--- src/rtl/antenna_phase_extractor_pkg.sv ---
// Shared radar definitions: binary-angle constants, CORDIC arctangent table
// and the phase extractor FSM states.
package antenna_phase_extractor_pkg;

    localparam logic [31:0] PI32      = 32'h8000_0000;
    localparam logic [31:0] HALF_PI32 = 32'h4000_0000;

    // Extra fractional bits carried through x/y and z so that truncation in
    // the shifted adds stays well below one output LSB.
    localparam int unsigned CORDIC_XY_GUARD = 8;
    localparam int unsigned CORDIC_Z_GUARD  = 4;

    typedef enum logic [2:0] {
        S_IDLE,
        S_PREROT,
        S_ITER,
        S_STORE,
        S_DONE
    } ape_state_e;

    function automatic logic [31:0] atan32(input int unsigned i);
        case (i)
            0:       atan32 = HALF_PI32 >> 1;
            1:       atan32 = 32'h12E4_051E;
            2:       atan32 = 32'h09FB_385B;
            3:       atan32 = 32'h0511_11D4;
            4:       atan32 = 32'h028B_0D43;
            5:       atan32 = 32'h0145_D7E1;
            6:       atan32 = 32'h00A2_F61E;
            7:       atan32 = 32'h0051_7C57;
            8:       atan32 = 32'h0028_BE53;
            9:       atan32 = 32'h0014_5F2F;
            10:      atan32 = 32'h000A_2F98;
            11:      atan32 = 32'h0005_17CC;
            12:      atan32 = 32'h0002_8BE6;
            13:      atan32 = 32'h0001_45F3;
            14:      atan32 = 32'h0000_A2FA;
            15:      atan32 = 32'h0000_517D;
            default: atan32 = '0;
        endcase
    endfunction

    // Round-to-nearest reduction of the table entry to a w-bit binary angle.
    function automatic logic [31:0] atan_scaled(input int unsigned i, input int unsigned w);
        logic [31:0] a;
        a = atan32(i);
        if (w >= 32)
            return a;
        return (a + (32'd1 << (31 - w))) >> (32 - w);
    endfunction

endpackage

--- src/rtl/antenna_phase_extractor_cordic_vector_iter.sv ---
// Iterative vectoring CORDIC: pre-rotates into the right half-plane, then
// drives y to zero while accumulating the binary-angle phase in z.
module cordic_vector_iter
    import antenna_phase_extractor_pkg::*;
#(
    parameter int unsigned IQ_WIDTH     = 16,
    parameter int unsigned PHASE_WIDTH  = 16,
    parameter int unsigned CORDIC_ITERS = 14
) (
    input  logic                          clk,
    input  logic                          reset,
    input  logic                          start,
    input  logic signed [IQ_WIDTH-1:0]    i_in,
    input  logic signed [IQ_WIDTH-1:0]    q_in,
    output logic                          done,
    output logic        [PHASE_WIDTH-1:0] phase
);

    localparam int unsigned DW = IQ_WIDTH + 2 + CORDIC_XY_GUARD;
    localparam int unsigned ZW = PHASE_WIDTH + CORDIC_Z_GUARD;
    localparam int unsigned CW = $clog2(CORDIC_ITERS) + 1;
    localparam logic [CW-1:0] LAST_ITER  = CW'(CORDIC_ITERS - 1);
    localparam logic [ZW-1:0] Z_PI       = ZW'(PI32 >> (32 - ZW));
    localparam logic [ZW-1:0] Z_HALF_LSB = ZW'(1) << (CORDIC_Z_GUARD - 1);

    logic signed [DW-1:0] x, y, i_ext, q_ext, x_sh, y_sh;
    logic        [ZW-1:0] z, atan_cur, z_rnd;
    logic        [CW-1:0] cnt;
    logic                 running;

    always_comb begin
        i_ext    = {{2{i_in[IQ_WIDTH-1]}}, i_in, {CORDIC_XY_GUARD{1'b0}}};
        q_ext    = {{2{q_in[IQ_WIDTH-1]}}, q_in, {CORDIC_XY_GUARD{1'b0}}};
        x_sh     = x >>> cnt;
        y_sh     = y >>> cnt;
        atan_cur = ZW'(atan_scaled(32'(cnt), ZW));
        z_rnd    = z + Z_HALF_LSB;
        phase    = z_rnd[ZW-1:CORDIC_Z_GUARD];
        done     = running && (cnt == LAST_ITER);
    end

    always_ff @(posedge clk) begin
        if (!reset) begin
            running <= 1'b0;
            cnt     <= '0;
            x       <= '0;
            y       <= '0;
            z       <= '0;
        end else if (start) begin
            running <= 1'b1;
            cnt     <= '0;
            if (i_in[IQ_WIDTH-1]) begin
                x <= -i_ext;
                y <= -q_ext;
                z <= Z_PI;
            end else begin
                x <= i_ext;
                y <= q_ext;
                z <= '0;
            end
        end else if (running) begin
            if (!y[DW-1]) begin
                x <= x + y_sh;
                y <= y - x_sh;
                z <= z + atan_cur;
            end else begin
                x <= x - y_sh;
                y <= y + x_sh;
                z <= z - atan_cur;
            end
            cnt <= cnt + 1'b1;
            if (cnt == LAST_ITER)
                running <= 1'b0;
        end
    end

endmodule

--- src/rtl/antenna_phase_extractor.sv ---
// Per-antenna phase extraction for one I/Q snapshot using a single shared
// vectoring CORDIC, time-multiplexed across antennas.
module antenna_phase_extractor
    import antenna_phase_extractor_pkg::*;
#(
    parameter int unsigned NUM_ANTENNAS = 4,
    parameter int unsigned IQ_WIDTH     = 16,
    parameter int unsigned PHASE_WIDTH  = 16,
    parameter int unsigned CORDIC_ITERS = 14
) (
    input  logic                          clk,
    input  logic                          reset,
    input  logic                          iq_valid,
    output logic                          iq_ready,
    input  logic signed [IQ_WIDTH-1:0]    i_data     [0:NUM_ANTENNAS-1],
    input  logic signed [IQ_WIDTH-1:0]    q_data     [0:NUM_ANTENNAS-1],
    output logic        [PHASE_WIDTH-1:0] phase_data [0:NUM_ANTENNAS-1],
    output logic                          phase_valid,
    output logic        [NUM_ANTENNAS-1:0] zero_mag
);

    localparam int unsigned KW = (NUM_ANTENNAS > 1) ? $clog2(NUM_ANTENNAS) : 1;
    localparam logic [KW-1:0] LAST_ANT = KW'(NUM_ANTENNAS - 1);

    ape_state_e                    state;
    logic [KW-1:0]                 k;
    logic signed [IQ_WIDTH-1:0]    snap_i     [0:NUM_ANTENNAS-1];
    logic signed [IQ_WIDTH-1:0]    snap_q     [0:NUM_ANTENNAS-1];
    logic        [PHASE_WIDTH-1:0] slot_phase [0:NUM_ANTENNAS-1];
    logic [NUM_ANTENNAS-1:0]       slot_zero;
    logic                          cv_start, cv_done, cur_zero;
    logic        [PHASE_WIDTH-1:0] cv_phase;

    always_comb begin
        cv_start = (state == S_PREROT);
        cur_zero = (snap_i[k] == '0) && (snap_q[k] == '0);
    end

    cordic_vector_iter #(
        .IQ_WIDTH    (IQ_WIDTH),
        .PHASE_WIDTH (PHASE_WIDTH),
        .CORDIC_ITERS(CORDIC_ITERS)
    ) u_cordic (
        .clk  (clk),
        .reset(reset),
        .start(cv_start),
        .i_in (snap_i[k]),
        .q_in (snap_q[k]),
        .done (cv_done),
        .phase(cv_phase)
    );

    always_ff @(posedge clk) begin
        if (!reset) begin
            state       <= S_IDLE;
            k           <= '0;
            iq_ready    <= 1'b1;
            phase_valid <= 1'b0;
            zero_mag    <= '0;
            for (int unsigned j = 0; j < NUM_ANTENNAS; j++)
                phase_data[j] <= '0;
        end else begin
            case (state)
                S_IDLE: begin
                    if (iq_valid && iq_ready) begin
                        snap_i   <= i_data;
                        snap_q   <= q_data;
                        k        <= '0;
                        iq_ready <= 1'b0;
                        state    <= S_PREROT;
                    end
                end
                S_PREROT: state <= S_ITER;
                S_ITER: begin
                    if (cv_done)
                        state <= S_STORE;
                end
                S_STORE: begin
                    slot_phase[k] <= cur_zero ? '0 : cv_phase;
                    slot_zero[k]  <= cur_zero;
                    if (k == LAST_ANT) begin
                        // Last slot is forwarded directly so the outputs are
                        // already updated while the FSM sits in DONE.
                        for (int unsigned j = 0; j < NUM_ANTENNAS - 1; j++) begin
                            phase_data[j] <= slot_phase[j];
                            zero_mag[j]   <= slot_zero[j];
                        end
                        phase_data[LAST_ANT] <= cur_zero ? '0 : cv_phase;
                        zero_mag[LAST_ANT]   <= cur_zero;
                        phase_valid          <= 1'b1;
                        state                <= S_DONE;
                    end else begin
                        k     <= k + 1'b1;
                        state <= S_PREROT;
                    end
                end
                S_DONE: begin
                    phase_valid <= 1'b0;
                    iq_ready    <= 1'b1;
                    state       <= S_IDLE;
                end
                default: state <= S_IDLE;
            endcase
        end
    end

endmodule
--- config.mk ---
export PLATFORM = ihp-sg13g2
export DESIGN_NAME = antenna_phase_extractor
export DESIGN_NICKNAME = d
export VERILOG_FILES = /design/src/rtl/antenna_phase_extractor_pkg.sv /design/src/rtl/antenna_phase_extractor_cordic_vector_iter.sv /design/src/rtl/antenna_phase_extractor.sv
export SDC_FILE = /design/constraint.sdc
export NUM_CORES = 1
export LEC_CHECK = 0
export CORE_ASPECT_RATIO = 0.7
export CORE_MARGIN = 30
export CORE_UTILIZATION = 40
export DETAILED_ROUTE_END_ITERATION = 8
export DONT_BUFFER_PORTS = 1
export GPL_TIMING_DRIVEN = 0
export PLACE_DENSITY = 0.57
export SLEW_MARGIN = 20
export SYNTH_ARGS = -nofsm -noshare
export SYNTH_HDL_FRONTEND = slang
export SYNTH_HIERARCHICAL = 1
export SYNTH_SLANG_ARGS = --single-unit
--- constraint.sdc ---
create_clock -name clk -period 5.24 [get_ports clk]
set_input_delay 1.048 -clock clk [delete_from_list [all_inputs] [get_ports clk]]
set_output_delay 1.048 -clock clk [all_outputs]
set_load 0.05 [all_outputs]
; Word level (Yosys, flattened, before mapping)
; Memory sizes are Yosys's and may differ from the RTL's. A register that Yosys moved wholly into a read port is not among the register bits.
; Cells that the tools add are included.
[word_totals]
n_memories = 2
latch_bits = 0
mem_bits_ro = 480
wordCells = 115
out_inout_bits = 70
in_bits = 131
register_bits = 237
mem_bits_rw = 64
[op_classes]
reduce_logical = 22
n_mul = 0
order_cmp = 3
mux = 42
add_sub_neg = 12
eq_ne = 10
n_div = 0
shifts = 2
bitwise_logic = 2
[mem_list]
columns = memory, depth, word_bits, read_ports, rd_ports_with_merged_regs, wr, line
row1 = (no name shown), 16, 30, 1, 1, 0, antenna_phase_extractor_pkg.sv:22  ; case (i)
row2 = slot_phase, 4, 16, 3, 3, 1, antenna_phase_extractor.sv:29  ; logic [PHASE_WIDTH-1:0] slot_phase [0:NUM_ANTENNAS-1];
[ops]
columns = cell, n
row1 = 2-to-1 mux 26 bit, 8
row2 = 2-to-1 mux 16 bit, 5
row3 = 2-to-1 mux 20 bit, 4
row4 = binary-select mux 16 bit (select 2 bit), 2
row5 = adder 26 bit, 2
row6 = negation 24 -> 26 bit, 2
row7 = >>> shifter 26 x 5 -> 26 bit, 2
row8 = subtractor 26 bit, 2
row9 = adder 32 x 12 -> 32 bit (second input constant), 1
row10 = zero test 16 bit, 2
row11 = 2-to-1 mux 32 bit, 1
row12 = adder 20 bit, 1
row13 = adder 20 x 4 -> 20 bit (second input constant), 1
row14 = subtractor 20 bit, 1
row15 = case mux 3 bit (4 select lines), 1
row16 = AND reduction 2 bit, 5
row17 = 2-to-1 mux 1 bit, 9
row18 = 2-to-1 mux 3 bit, 3
row19 = 2-to-1 mux 4 bit, 2
row20 = inequality test 2 bit (second input constant), 4
row21 = nonzero test 2 bit, 4
row22 = == test 3 x 2 -> 1 bit (second input constant), 2
row23 = AND reduction 3 bit, 2
row24 = adder 5 x 1 -> 5 bit (second input constant), 1
row25 = other kinds (19), 26

; Longest topological paths before layout
; Gate-level depths: netlist of run 1.
[logic_depth]
ltp_word = 7
mapped_depth = 34
mapped_depth_nobuf = 21

; Hierarchy
; The synthesis of run 1 kept the hierarchy.
[by_module_without_submodules]
columns = module, seq_area_each_um2, cells_per_inst, area_per_inst_um2, n_inst
row1 = cordic_vector_iter, 4751.9, 2159, 27312.6, 1
row2 = antenna_phase_extractor, 12443.2, 888, 20439.2, 1

; Worst setup path after synthesis of run 1
; OpenSTA, ideal clock, no wires.
[synth_path]
kind = register to register
start = reg u_cordic.cnt[2]
end = reg u_cordic.x[24]
period_less_slack_ns = 3.992
required_time_ns = 5.118
t_arrival_ns = 3.870
setup_time_ns = 0.122
path_stages_with_launch = 32
slack_ns = 1.248
path_buffers = 10
cell_sequence = dfrbpq_1 > buf_16 > mux2_2 > mux4_1 > buf_4 > mux4_1 > buf_4 > or3_1 > buf_4 > nor4_2 > buf_8 > and4_1 > xor2_1 > o21ai_1 > buf_1 > nor2_1 > a221oi_1 > nand4_1 > buf_4 > a221oi_1 > buf_4 > nor4_1 > nor4_2 > a22oi_1 > or4_1 > buf_2 > nand4_1 > and4_1 > buf_2 > mux2_1 > xnor2_1 > nor2_1
[synth_via]
elab_chain_len = 5
word_cells_on_any_way = 6
cone_classes = add/sub (2) / shift (1) / mux (3)
[synth_lines]
columns = element, line
row1 = start: declaration, antenna_phase_extractor_cordic_vector_iter.sv:28  ; logic [CW-1:0] cnt;
row2 = start signal: assignment, antenna_phase_extractor_cordic_vector_iter.sv:71  ; cnt <= cnt + 1'b1;
row3 = >>> shifter 26 x 5 -> 26 bit (*), antenna_phase_extractor_cordic_vector_iter.sv:35  ; y_sh = y >>> cnt;
row4 = adder 26 bit / subtractor 26 bit (equally long branches), "antenna_phase_extractor_cordic_vector_iter.sv:63, antenna_phase_extractor_cordic_vector_iter.sv:67"
row5 = 2-to-1 mux 26 bit (*), antenna_phase_extractor_cordic_vector_iter.sv:62  ; if (!y[DW-1]) begin
row6 = 2-to-1 mux 26 bit (*), antenna_phase_extractor_cordic_vector_iter.sv:61  ; end else if (running) begin
row7 = 2-to-1 mux 26 bit (*), antenna_phase_extractor_cordic_vector_iter.sv:49  ; end else if (start) begin
row8 = end signal: assignment, antenna_phase_extractor_cordic_vector_iter.sv:53  ; x <= -i_ext;
row9 = end signal: assignment, antenna_phase_extractor_cordic_vector_iter.sv:63  ; x <= x + y_sh;
row10 = end signal: assignment, antenna_phase_extractor_cordic_vector_iter.sv:67  ; x <= x - y_sh;
row11 = end: declaration, antenna_phase_extractor_cordic_vector_iter.sv:26  ; logic signed [DW-1:0] x, y, i_ext, q_ext, x_sh, y_sh;
; Mark *: on every way between the ends. The rest lies on a longest branch, timed or not. The select of a mux whose other input is x is not followed.
; A chain may end at the register's enable or synchronous reset.

; Worst setup path after layout of run 1
[layout_path]
start = reg u_cordic.cnt[0]
end = reg u_cordic.y[22]
[layout_via]
elab_chain_len = 5
word_cells_on_any_way = 6
cone_classes = add/sub (2) / shift (1) / mux (3)
[layout_lines]
columns = element, line
row1 = >>> shifter 26 x 5 -> 26 bit (*), antenna_phase_extractor_cordic_vector_iter.sv:34  ; x_sh = x >>> cnt;
row2 = subtractor 26 bit / adder 26 bit (equally long branches), "antenna_phase_extractor_cordic_vector_iter.sv:64, antenna_phase_extractor_cordic_vector_iter.sv:68"
row3 = 2-to-1 mux 26 bit (*), antenna_phase_extractor_cordic_vector_iter.sv:62
row4 = 2-to-1 mux 26 bit (*), antenna_phase_extractor_cordic_vector_iter.sv:61
row5 = 2-to-1 mux 26 bit (*), antenna_phase_extractor_cordic_vector_iter.sv:49
row6 = end signal: assignment, antenna_phase_extractor_cordic_vector_iter.sv:54  ; y <= -q_ext;
row7 = end signal: assignment, antenna_phase_extractor_cordic_vector_iter.sv:64  ; y <= y - x_sh;
row8 = end signal: assignment, antenna_phase_extractor_cordic_vector_iter.sv:68  ; y <= y + x_sh;
row9 = end: declaration, antenna_phase_extractor_cordic_vector_iter.sv:26
; Marks and branches as above.

==> impl_metrics.env, run 1 <==
export IMPL_status="finished clean"
export IMPL_seq_area_frac_synth_pct=36.01
export IMPL_cts_root_buf="buf_16"
export IMPL_setup_viol=0
export IMPL_dp_slack_ps=-1217
export IMPL_io_buffers=0
export IMPL_final_cells=3670
export IMPL_fin_area_um2=54660
export IMPL_worst_slew_pin_slew_ps=553.5
export IMPL_crit_type="flip-flop to flip-flop"
export IMPL_wl_metal3_um=66890
export IMPL_start_util_pct=40.31
export IMPL_critPathMaxFanout=8
export IMPL_wirelength_metal2_um=55870
export IMPL_finClkSkew_ps=17.44
export IMPL_route_metal4_wl_um=3532
export IMPL_nFillCells=7051
export IMPL_dpl_hpwl_um=105600
export IMPL_area_growth_pct=14.46
export IMPL_holdWs_ps=280.4
export IMPL_hold_violations=0
export IMPL_timing_setup_tns_ps=0
export IMPL_core_um2=118500
export IMPL_cp_top_family="buffers and inverters"
export IMPL_cts_tree="done"
export IMPL_drtIter0Drc=1000
export IMPL_critPathBufInv=16
export IMPL_netlist_area_um2=47750
export IMPL_grt_use_total_pct=9.775
export IMPL_antenna_left=0
export IMPL_cp_start_kind="flip-flop"
export IMPL_ios=201
export IMPL_dp_cells=3582
export IMPL_synth_avg_cell_area_um2=15.67
export IMPL_grt_pass1_vias=23601
export IMPL_leakage_uw=4.292
export IMPL_synthCells=3047
export IMPL_drive_gt1_share_pct=8.283
export IMPL_place_congestion=0.5586
export IMPL_insertedDiodeCount=0
export IMPL_synthFlopType="dfrbpq_1"
export IMPL_antenna_found_initial=0
export IMPL_vdd_drop_max_mv=5.302
export IMPL_dpl_cell_area_um2=51640
export IMPL_hp_class="flip-flop to flip-flop"
export IMPL_hold_buffers=0
export IMPL_post_route_drc_count=0
export IMPL_crit_path_top_delay_cell="nor2b_1"
export IMPL_insertion_delay_ps=300
export IMPL_fin_crit_ps=5036
export IMPL_routedWlPerCell_um=34.77
export IMPL_dr_pass1_iters=5
export IMPL_num_nets_final=3798
export IMPL_die_y_um=349.1
export IMPL_routed_via_count=22917
export IMPL_h_tree_depth=3
export IMPL_final_cell_mix="nand2_1 (396), buf_1 (373), dfrbpq_1 (351), tiehi (351), nor2_1 (274)"
export IMPL_synth_seq_cells=351
export IMPL_cts_sinks=351
export IMPL_fmax_mhz=198.6
export IMPL_clk_pin_slew_worst_paths_ps=30
export IMPL_powerDensity_nw_per_um2=190.6
export IMPL_period_share_pct=96.11
export IMPL_via_per_inst=6.244
export IMPL_grt_pass1_wl_um=183100
export IMPL_drv_fanout=0
export IMPL_grt_max_degree=9
export IMPL_relSlewSlack_pct=77.93
export IMPL_clockBufferDepth=3
export IMPL_yosysWarnings=4
export IMPL_slew_violations=0
export IMPL_grt_overflow=0
export IMPL_synth_distinct_cells=41
export IMPL_cts_made_buffers=53
export IMPL_required_ps=5410
export IMPL_die_w_um=473.0
export IMPL_dieArea_um2=165100
export IMPL_finalWorstSetupSlack_ps=203.9
export IMPL_layout_commonest_cell="nand2_1"
export IMPL_rows=76
export IMPL_wl_um=127600
export IMPL_tap_cell_count=0
export IMPL_arrival_ps=5200
export IMPL_maxCapViolCount=0
export IMPL_endpoint_kind="flip-flop"
export IMPL_cp_slowest_stage_delay_ps=400
## kinds of logic after synthesis
family / Yosys count / synth area share [%]
other: 2 / 0.03040
buffers and inverters: 452 / 9.400
and+or+nand+nor: 1137 / 20.27
xor gates and xnor gates: 215 / 6.535
muxes: 314 / 15.76
DFF: 351 / 36.01
AOI/OAI and AO/OA: 576 / 11.98
## final timing paths
check / from / end / slack [ps] / depth (start not counted)
worst max-delay path: u_cordic/cnt[0] / u_cordic/y[22] / 200 / 37
worst min-delay path: slot_phase[0][12] / slot_phase[0][12] / 280 / 2
worst max register to register: u_cordic/cnt[0] / u_cordic/y[22] / 200 / 37
worst min register to register: slot_phase[0][12] / slot_phase[0][12] / 280 / 2
## repair_timing
action                     CTS  global route
setup endpoints to repair   26            16
hold endpoints to repair     0             0
pin swaps                    6            15
setup buffers                8            22
gates resized for setup     19            28
## power by group
part / total, uW / internal, uW / switching [uW]
registers: 4280 / 4150 / 124
clock network: 2440 / 1580 / 851
logic: 3710 / 1560 / 2150
## state kept, by name, indices dropped and copies added, names as in the netlist, 2 cells and up, named ones only
| register | count |
|---|---|
| state | 3 |
| snap_i | 64 |
| phase_data | 64 |
| u_cordic/cnt | 5 |
| snap_q | 64 |
| slot_zero | 3 |
| u_cordic/z | 20 |
| k | 2 |
| u_cordic/x | 26 |
| zero_mag | 4 |
| slot_phase | 48 |
| u_cordic/y | 26 |
## layer usage
| layer | vias to the layer above | GRT usage (%) | share of wire, % |
|---|---|---|---|
| Metal4 | 54 | 0.1509 | 2.8 |
| Metal1 | 11697 | - | - |
| Metal2 | 10647 | 19.52 | 44 |
| Metal3 | 519 | 19.04 | 52 |
| Metal5 | - | 0.2991 | 1.0 |
## final cells by class
cell class | instances | area (um^2) | area share [%]
Multi-Input combinational cell | 2242 | 26070 | 47.69
Sequential cell | 351 | 17200 | 31.46
Buffer | 353 | 3946 | 7.220
Clock buffer | 57 | 2586 | 4.730
Tie cell | 351 | 2547 | 4.661
Timing Repair Buffer | 216 | 1765 | 3.230
Inverter | 99 | 544.3 | 0.9959
Clock inverter | 1 | 5.443 | 0.009959
## worst register-to-register path: cells and delay by family, from the launching register on
kind / cells / stage delay, ps
flops: 1 / 190
buf+inv: 16 / 1870
compound gates: 10 / 1200
xor+xnor: 2 / 290
simple gates: 9 / 1340
## per-stage QoR
stage | power, uW | utilization [%]
final | 10420 | 46.14
after detailed placement | 7875 | 43.59
after global placement | 7757 | 42.45
after CTS | 10340 | 45.88
after global routing | 10900 | 46.14
after floorplan | 6938 | -
## synth_stat cells, drive strengths merged, types with 44 or more instances
master  number  area [um^2]
nand2      399         2903
buf        353         3945
dfrbpq     351        17200
nor2       279         2043
o21ai      242         2195
mux2       223         4061
a21oi      210         1943
xnor2      158         2293
nand3      112         1016
inv         99        544.3
mux4        91         3467
nor3        67        636.9
xor2        57        827.4
and2        52        471.7
a221oi      44        638.7
Note: power is estimated with default switching activity, not from simulation.
==> inputs of run 2 (changes only) <==
--- a/config.mk
+++ b/config.mk
@@ -11,7 +11,7 @@
 export DETAILED_ROUTE_END_ITERATION = 8
 export DONT_BUFFER_PORTS = 1
 export GPL_TIMING_DRIVEN = 0
-export PLACE_DENSITY = 0.57
+export SKIP_LAST_GASP = 1
 export SLEW_MARGIN = 20
 export SYNTH_ARGS = -nofsm -noshare
 export SYNTH_HDL_FRONTEND = slang
==> constraint.sdc (replaced) <==
create_clock -name clk -period 5.24 [get_ports clk]
set_input_delay 0.262 -clock clk [delete_from_list [all_inputs] [get_ports clk]]
set_output_delay 0.262 -clock clk [all_outputs]
set_load 0.05 [all_outputs]
==> run 2 against run 1 <==
  * Hold slack lost 170 ps
  * Die area is the same
  * Clock power is essentially flat
  * Clock skew shrank 6.3 ps
  * Critical path type unchanged
  * Power shrank 0.20%
  * Maximum frequency grew 0.17%
  * Combinational power is essentially flat
  * Sequential share of layout area shrank 0.075 points
==> impl_metrics.env, run 2 (same netlist as run 1, synthesis figures left out) <==
export IMPL_status="finished clean"
export IMPL_hold_buffers=0
export IMPL_finalWorstSetupSlack_ps=212.7
export IMPL_nFillCells=7063
export IMPL_cts_sinks=351
export IMPL_dr_pass1_iters=5
export IMPL_powerDensity_nw_per_um2=189.7
export IMPL_grt_overflow=0
export IMPL_wl_um=125600
export IMPL_die_w_um=473.0
export IMPL_relSlewSlack_pct=77.91
export IMPL_critPathBufInv=31
export IMPL_arrival_ps=5190
export IMPL_drive_gt1_share_pct=8.290
export IMPL_layout_commonest_cell="nand2_1"
export IMPL_start_util_pct=40.31
export IMPL_required_ps=5400
export IMPL_cp_slowest_stage_delay_ps=300
export IMPL_area_growth_pct=14.75
export IMPL_fin_area_um2=54790
export IMPL_grt_max_degree=9
export IMPL_maxCapViolCount=0
export IMPL_reg_largest_list="phase_data x64, snap_i x64, snap_q x64"
export IMPL_place_congestion=0.5539
export IMPL_routedWlPerCell_um=34.14
export IMPL_antenna_found_initial=0
export IMPL_die_y_um=349.1
export IMPL_multi_input_area_um2=26070
export IMPL_cts_root_buf="buf_16"
export IMPL_dpl_hpwl_um=103100
export IMPL_hold_path_depth=1
export IMPL_period_share_pct=95.94
export IMPL_cts_made_buffers=53
export IMPL_core_um2=118500
export IMPL_routed_via_count=23283
export IMPL_critPathMaxFanout=8
export IMPL_cp_start_kind="flip-flop"
export IMPL_tap_cell_count=0
export IMPL_fmax_mhz=198.9
export IMPL_io_buffers=0
export IMPL_cpMostUsedCell="buf_1"
export IMPL_clockBufferDepth=3
export IMPL_finish_utilization_pct=46.26
export IMPL_finClkSkew_ps=11.11
export IMPL_final_cells=3679
export IMPL_ff_latch_area_um2=17200
export IMPL_drtIter0Drc=1518
export IMPL_h_tree_depth=3
export IMPL_dp_cells=3582
export IMPL_final_cell_mix="nand2_1 (397), buf_1 (381), tiehi (351)"
export IMPL_num_nets_final=3807
export IMPL_rr_worst_depth=47
export IMPL_cp_top_family="buffers and inverters"
export IMPL_antenna_left=0
export IMPL_grt_pass1_wl_um=180600
export IMPL_hp_class="primary input to flip-flop"
export IMPL_clk_pin_slew_worst_paths_ps=30
export IMPL_drv_fanout=0
export IMPL_insertion_delay_ps=290
export IMPL_insertedDiodeCount=0
export IMPL_fin_crit_ps=5027
export IMPL_grt_pass1_vias=23571
export IMPL_crit_type="flip-flop to flip-flop"
export IMPL_dieArea_um2=165100
export IMPL_dp_slack_ps=-1204
export IMPL_post_route_drc_count=0
export IMPL_vdd_drop_max_mv=6.349
export IMPL_setup_viol=0
export IMPL_leakage_uw=4.274
export IMPL_slew_violations=0
export IMPL_ios=201
export IMPL_grt_use_total_pct=9.564
export IMPL_dpl_cell_area_um2=51640
export IMPL_rows=76
export IMPL_rsz0062_at_grt="yes"
export IMPL_cts_tree="done"
export IMPL_crit_path_top_delay_cell="a221oi_1"
export IMPL_cp_depth=47
export IMPL_hold_violations=0
export IMPL_endpoint_kind="flip-flop"
export IMPL_worst_slew_pin_slew_ps=553.8
export IMPL_via_per_inst=6.329
==> run 2: cell count changes in the layout (fill, tap and decap cells not counted), moves of 2 or more <==
| cell | previous run | this run |
|---|---|---|
| buf_8 | 28 | 35 |
| buf_1 | 373 | 381 |
| a21oi_1 | 203 | 201 |
| a21oi_2 | 7 | 9 |
| buf_4 | 44 | 38 |
==> run 2: worst register-to-register path: cells and delay by family, from the launching register on <==
kind                   cells  stage delay [ps]
AO/OA/AOI/OAI              4              600
AND/OR/NAND/NOR            6              530
buffers and inverters     31             2540
XOR/XNOR                   3              480
multiplexers               3              590
flip-flops                 1              190
==> run 2: routing by layer <==
layer,vias to the layer above,wire length (um),GRT usage [%]
Metal1,11736,-,-
Metal2,10749,54320,19.22
Metal3,728,65210,18.51
Metal4,70,4631,0.1886
Metal5,-,1435,0.2827
==> run 2: stage by stage <==
stage                     power (uW)  setup TNS (ps)  hold WS [ps]
after floorplan                 6938               0         262.4
after global placement          7677               0         270.8
after detailed placement        7842          -14570         276.0
after CTS                      10310          -1.541         7.497
after global routing           10840          -12.88         24.61
final                          10400               0         105.5
==> run 2: worst paths after layout <==
check	startpoint	to	slack, ps
hold reg to reg	slot_phase[1][2]	slot_phase[1][2]	280
hold / removal	i_data[17]	snap_i[17]	110
setup / recovery	u_cordic/cnt[1]	u_cordic/y[8]	210
setup reg to reg	u_cordic/cnt[1]	u_cordic/y[8]	210
==> run 2: final cells by class <==
class / count / area share (%)
repair buffers: 225 / 3.474
plain buffers: 353 / 7.199
multi-input cells: 2242 / 47.57
clock inverters: 1 / 0.009934
tie cells: 351 / 4.649
clock buffers: 57 / 4.719
flip-flops and latches: 351 / 31.38
inverters: 99 / 0.9934
==> run 2: power by group <==
group          total, uW  switching [uW]  internal [uW]
logic               3680            2120           1560
clock network       2440             851           1580
registers           4280             129           4150
==> run 2: repair_timing <==
item | CTS | global route
setup buffers | 31 | 10
endpoints found under the setup margin | 32 | 17
pin swaps | 8 | 5
gates resized for setup | 24 | 36
==> inputs of run 3 (changes only) <==
--- a/config.mk
+++ b/config.mk
@@ -5,11 +5,11 @@
 export SDC_FILE = /design/constraint.sdc
 export NUM_CORES = 1
 export LEC_CHECK = 0
+export BUFFER_PORTS_ARGS = -buffer_cell sg13g2_buf_2
 export CORE_ASPECT_RATIO = 0.7
 export CORE_MARGIN = 30
 export CORE_UTILIZATION = 40
 export DETAILED_ROUTE_END_ITERATION = 8
-export DONT_BUFFER_PORTS = 1
 export GPL_TIMING_DRIVEN = 0
 export SKIP_LAST_GASP = 1
 export SLEW_MARGIN = 20
==> run 3 against run 2 <==
  * Cell count rose by 4.9%
  * Sequential share of layout area down 0.91 points
  * Clock skew decreased by 0.98 ps
  * Count of clock-buffer cells in the layout unchanged
==> impl_metrics.env, run 3 (same netlist as run 1, synthesis figures left out) <==
export IMPL_status="finished clean"
export IMPL_drive_gt1_share_pct=13.08
export IMPL_core_um2=118500
export IMPL_setup_viol=0
export IMPL_globalRoutemetal3Util_pct=18.19
export IMPL_power_frac_clock_pct=23.4
export IMPL_die_w_um=473.0
export IMPL_crit_path_top_delay_cell="a221oi_1"
export IMPL_insertion_delay_ps=290
export IMPL_clk_pin_slew_worst_paths_ps=30
export IMPL_vdd_drop_max_mv=8.260
export IMPL_finClkSkew_ps=10.13
export IMPL_clockBufferDepth=3
export IMPL_ff_latch_area_um2=17200
export IMPL_dieArea_um2=165100
export IMPL_critPathMaxFanout=8
export IMPL_final_cells=3861
export IMPL_hold_violations=0
export IMPL_routed_via_count=23831
export IMPL_antenna_left=0
export IMPL_cp_top_family="buffers and inverters"
export IMPL_ios=201
export IMPL_p_int_uw=7308
export IMPL_drv_fanout=0
export IMPL_endpoint_kind="flip-flop"
export IMPL_cts_root_buf="buf_16"
export IMPL_p_comb_share_pct=35.4
export IMPL_layout_commonest_cell="nand2_1"
export IMPL_grt_overflow=0
export IMPL_powerDensity_nw_per_um2=184.4
export IMPL_dpl_hpwl_um=103900
export IMPL_place_congestion=0.5618
export IMPL_rows=76
export IMPL_start_util_pct=40.31
export IMPL_cts_made_buffers=53
export IMPL_tap_cell_count=0
export IMPL_die_y_um=349.1
export IMPL_arrival_ps=5200
export IMPL_grt_pass1_vias=24345
export IMPL_cts_sinks=351
export IMPL_seq_power_share_pct=41.2
export IMPL_fmax_mhz=198.7
export IMPL_critPathBufInv=19
export IMPL_drtIter0Drc=1321
export IMPL_switching_share_pct=29.73
export IMPL_insertedDiodeCount=0
export IMPL_io_buffers=200
export IMPL_post_route_drc_count=0
export IMPL_metal4_usage_pct=0.2037
export IMPL_cp_start_kind="flip-flop"
export IMPL_dr_pass1_iters=5
export IMPL_worst_slew_pin_slew_ps=519.5
export IMPL_via_per_inst=6.172
export IMPL_grt_max_degree=9
export IMPL_period_share_pct=96.04
export IMPL_hp_class="primary input to flip-flop"
export IMPL_h_tree_depth=3
export IMPL_finalWorstSetupSlack_ps=207.3
export IMPL_p_sw_uw=3094
export IMPL_wl_um=126400
export IMPL_crit_type="flip-flop to flip-flop"
export IMPL_dp_cells=3782
export IMPL_cts_tree="done"
export IMPL_relSlewSlack_pct=79.28
export IMPL_grt_use_total_pct=9.612
export IMPL_top_usage_layer="Metal2"
export IMPL_cpMostUsedCell="buf_8"
export IMPL_cp_slowest_stage_delay_ps=300
export IMPL_area_growth_pct=18.15
export IMPL_grt_pass1_wl_um=182800
export IMPL_antenna_found_initial=0
export IMPL_maxCapViolCount=0
export IMPL_routedWlPerCell_um=32.73
export IMPL_reg_largest_list="phase_data x64, snap_i x64, snap_q x64"
export IMPL_num_nets_final=3989
export IMPL_multi_input_area_um2=26060
export IMPL_leakage_uw=4.193
export IMPL_dp_slack_ps=-1324
export IMPL_fin_crit_ps=5033
export IMPL_required_ps=5410
export IMPL_slew_violations=0
export IMPL_metal2_usage_pct=19.65
export IMPL_nFillCells=7009
export IMPL_finish_utilization_pct=47.63
export IMPL_final_cell_mix="nand2_1 (397), buf_1 (360), dfrbpq_1 (351), tiehi (351), buf_2 (312)"
[run 3: changes by cell type in the layout (fill, tap and decap cells not counted), sizes merged]
cell and change:
buf +182
[run 3: stage by stage]
step,setup TNS [ps],power [uW],area (um^2),hold WS (ps)
after global routing,-5.945,10840,56420,81.18
after CTS,-24.74,10320,56200,69.53
final,0,10410,56420,160.5
after detailed placement,-16500,7867,53450,277.0
after global placement,0,7722,52100,272.0
after floorplan,0,6938,50290,262.4
[run 3: final cells by class]
class | instances | share of cell area (%)
plain buffers | 353 | 6.991
clock buffers | 57 | 4.583
clock inverters | 1 | 0.009648
inverters | 99 | 0.9648
multi-input cells | 2242 | 46.18
flip-flops and latches | 351 | 30.48
tie cells | 351 | 4.515
repair buffers | 407 | 6.277
[run 3: worst paths after layout]
path,from,endpoint,slack [ps],cells after the start
hold / removal,i_data[33],snap_i[33],160,2
setup reg to reg,u_cordic/cnt[1],u_cordic/y[22],210,39
hold reg to reg,slot_phase[1][12],slot_phase[1][12],280,2
setup / recovery,u_cordic/cnt[1],u_cordic/y[22],210,39
[run 3: power by group through the flow]
stage	registers, uW	logic [uW]	clock network (uW)
after global routing	4310	3990	2540
after CTS	4280	3590	2440
after detailed placement	4310	3550	0
after global placement	4300	3420	0
final	4280	3690	2440
after floorplan	4260	2680	0
[run 3: layer usage]
metal	part of all wire, %	vias up	wire length [um]
Metal1	-	12074	-
Metal2	44	10954	55540
Metal3	51	749	64550
Metal4	3.7	54	4667
Metal5	1.3	-	1603
[run 3: what timing repair did]
| action | CTS | global route |
|---|---|---|
| setup endpoints to repair | 32 | 15 |
| gates resized for setup | 27 | 26 |
| hold buffers | 0 | 0 |
| setup buffers | 8 | 13 |
| pin swaps | 9 | 17 |
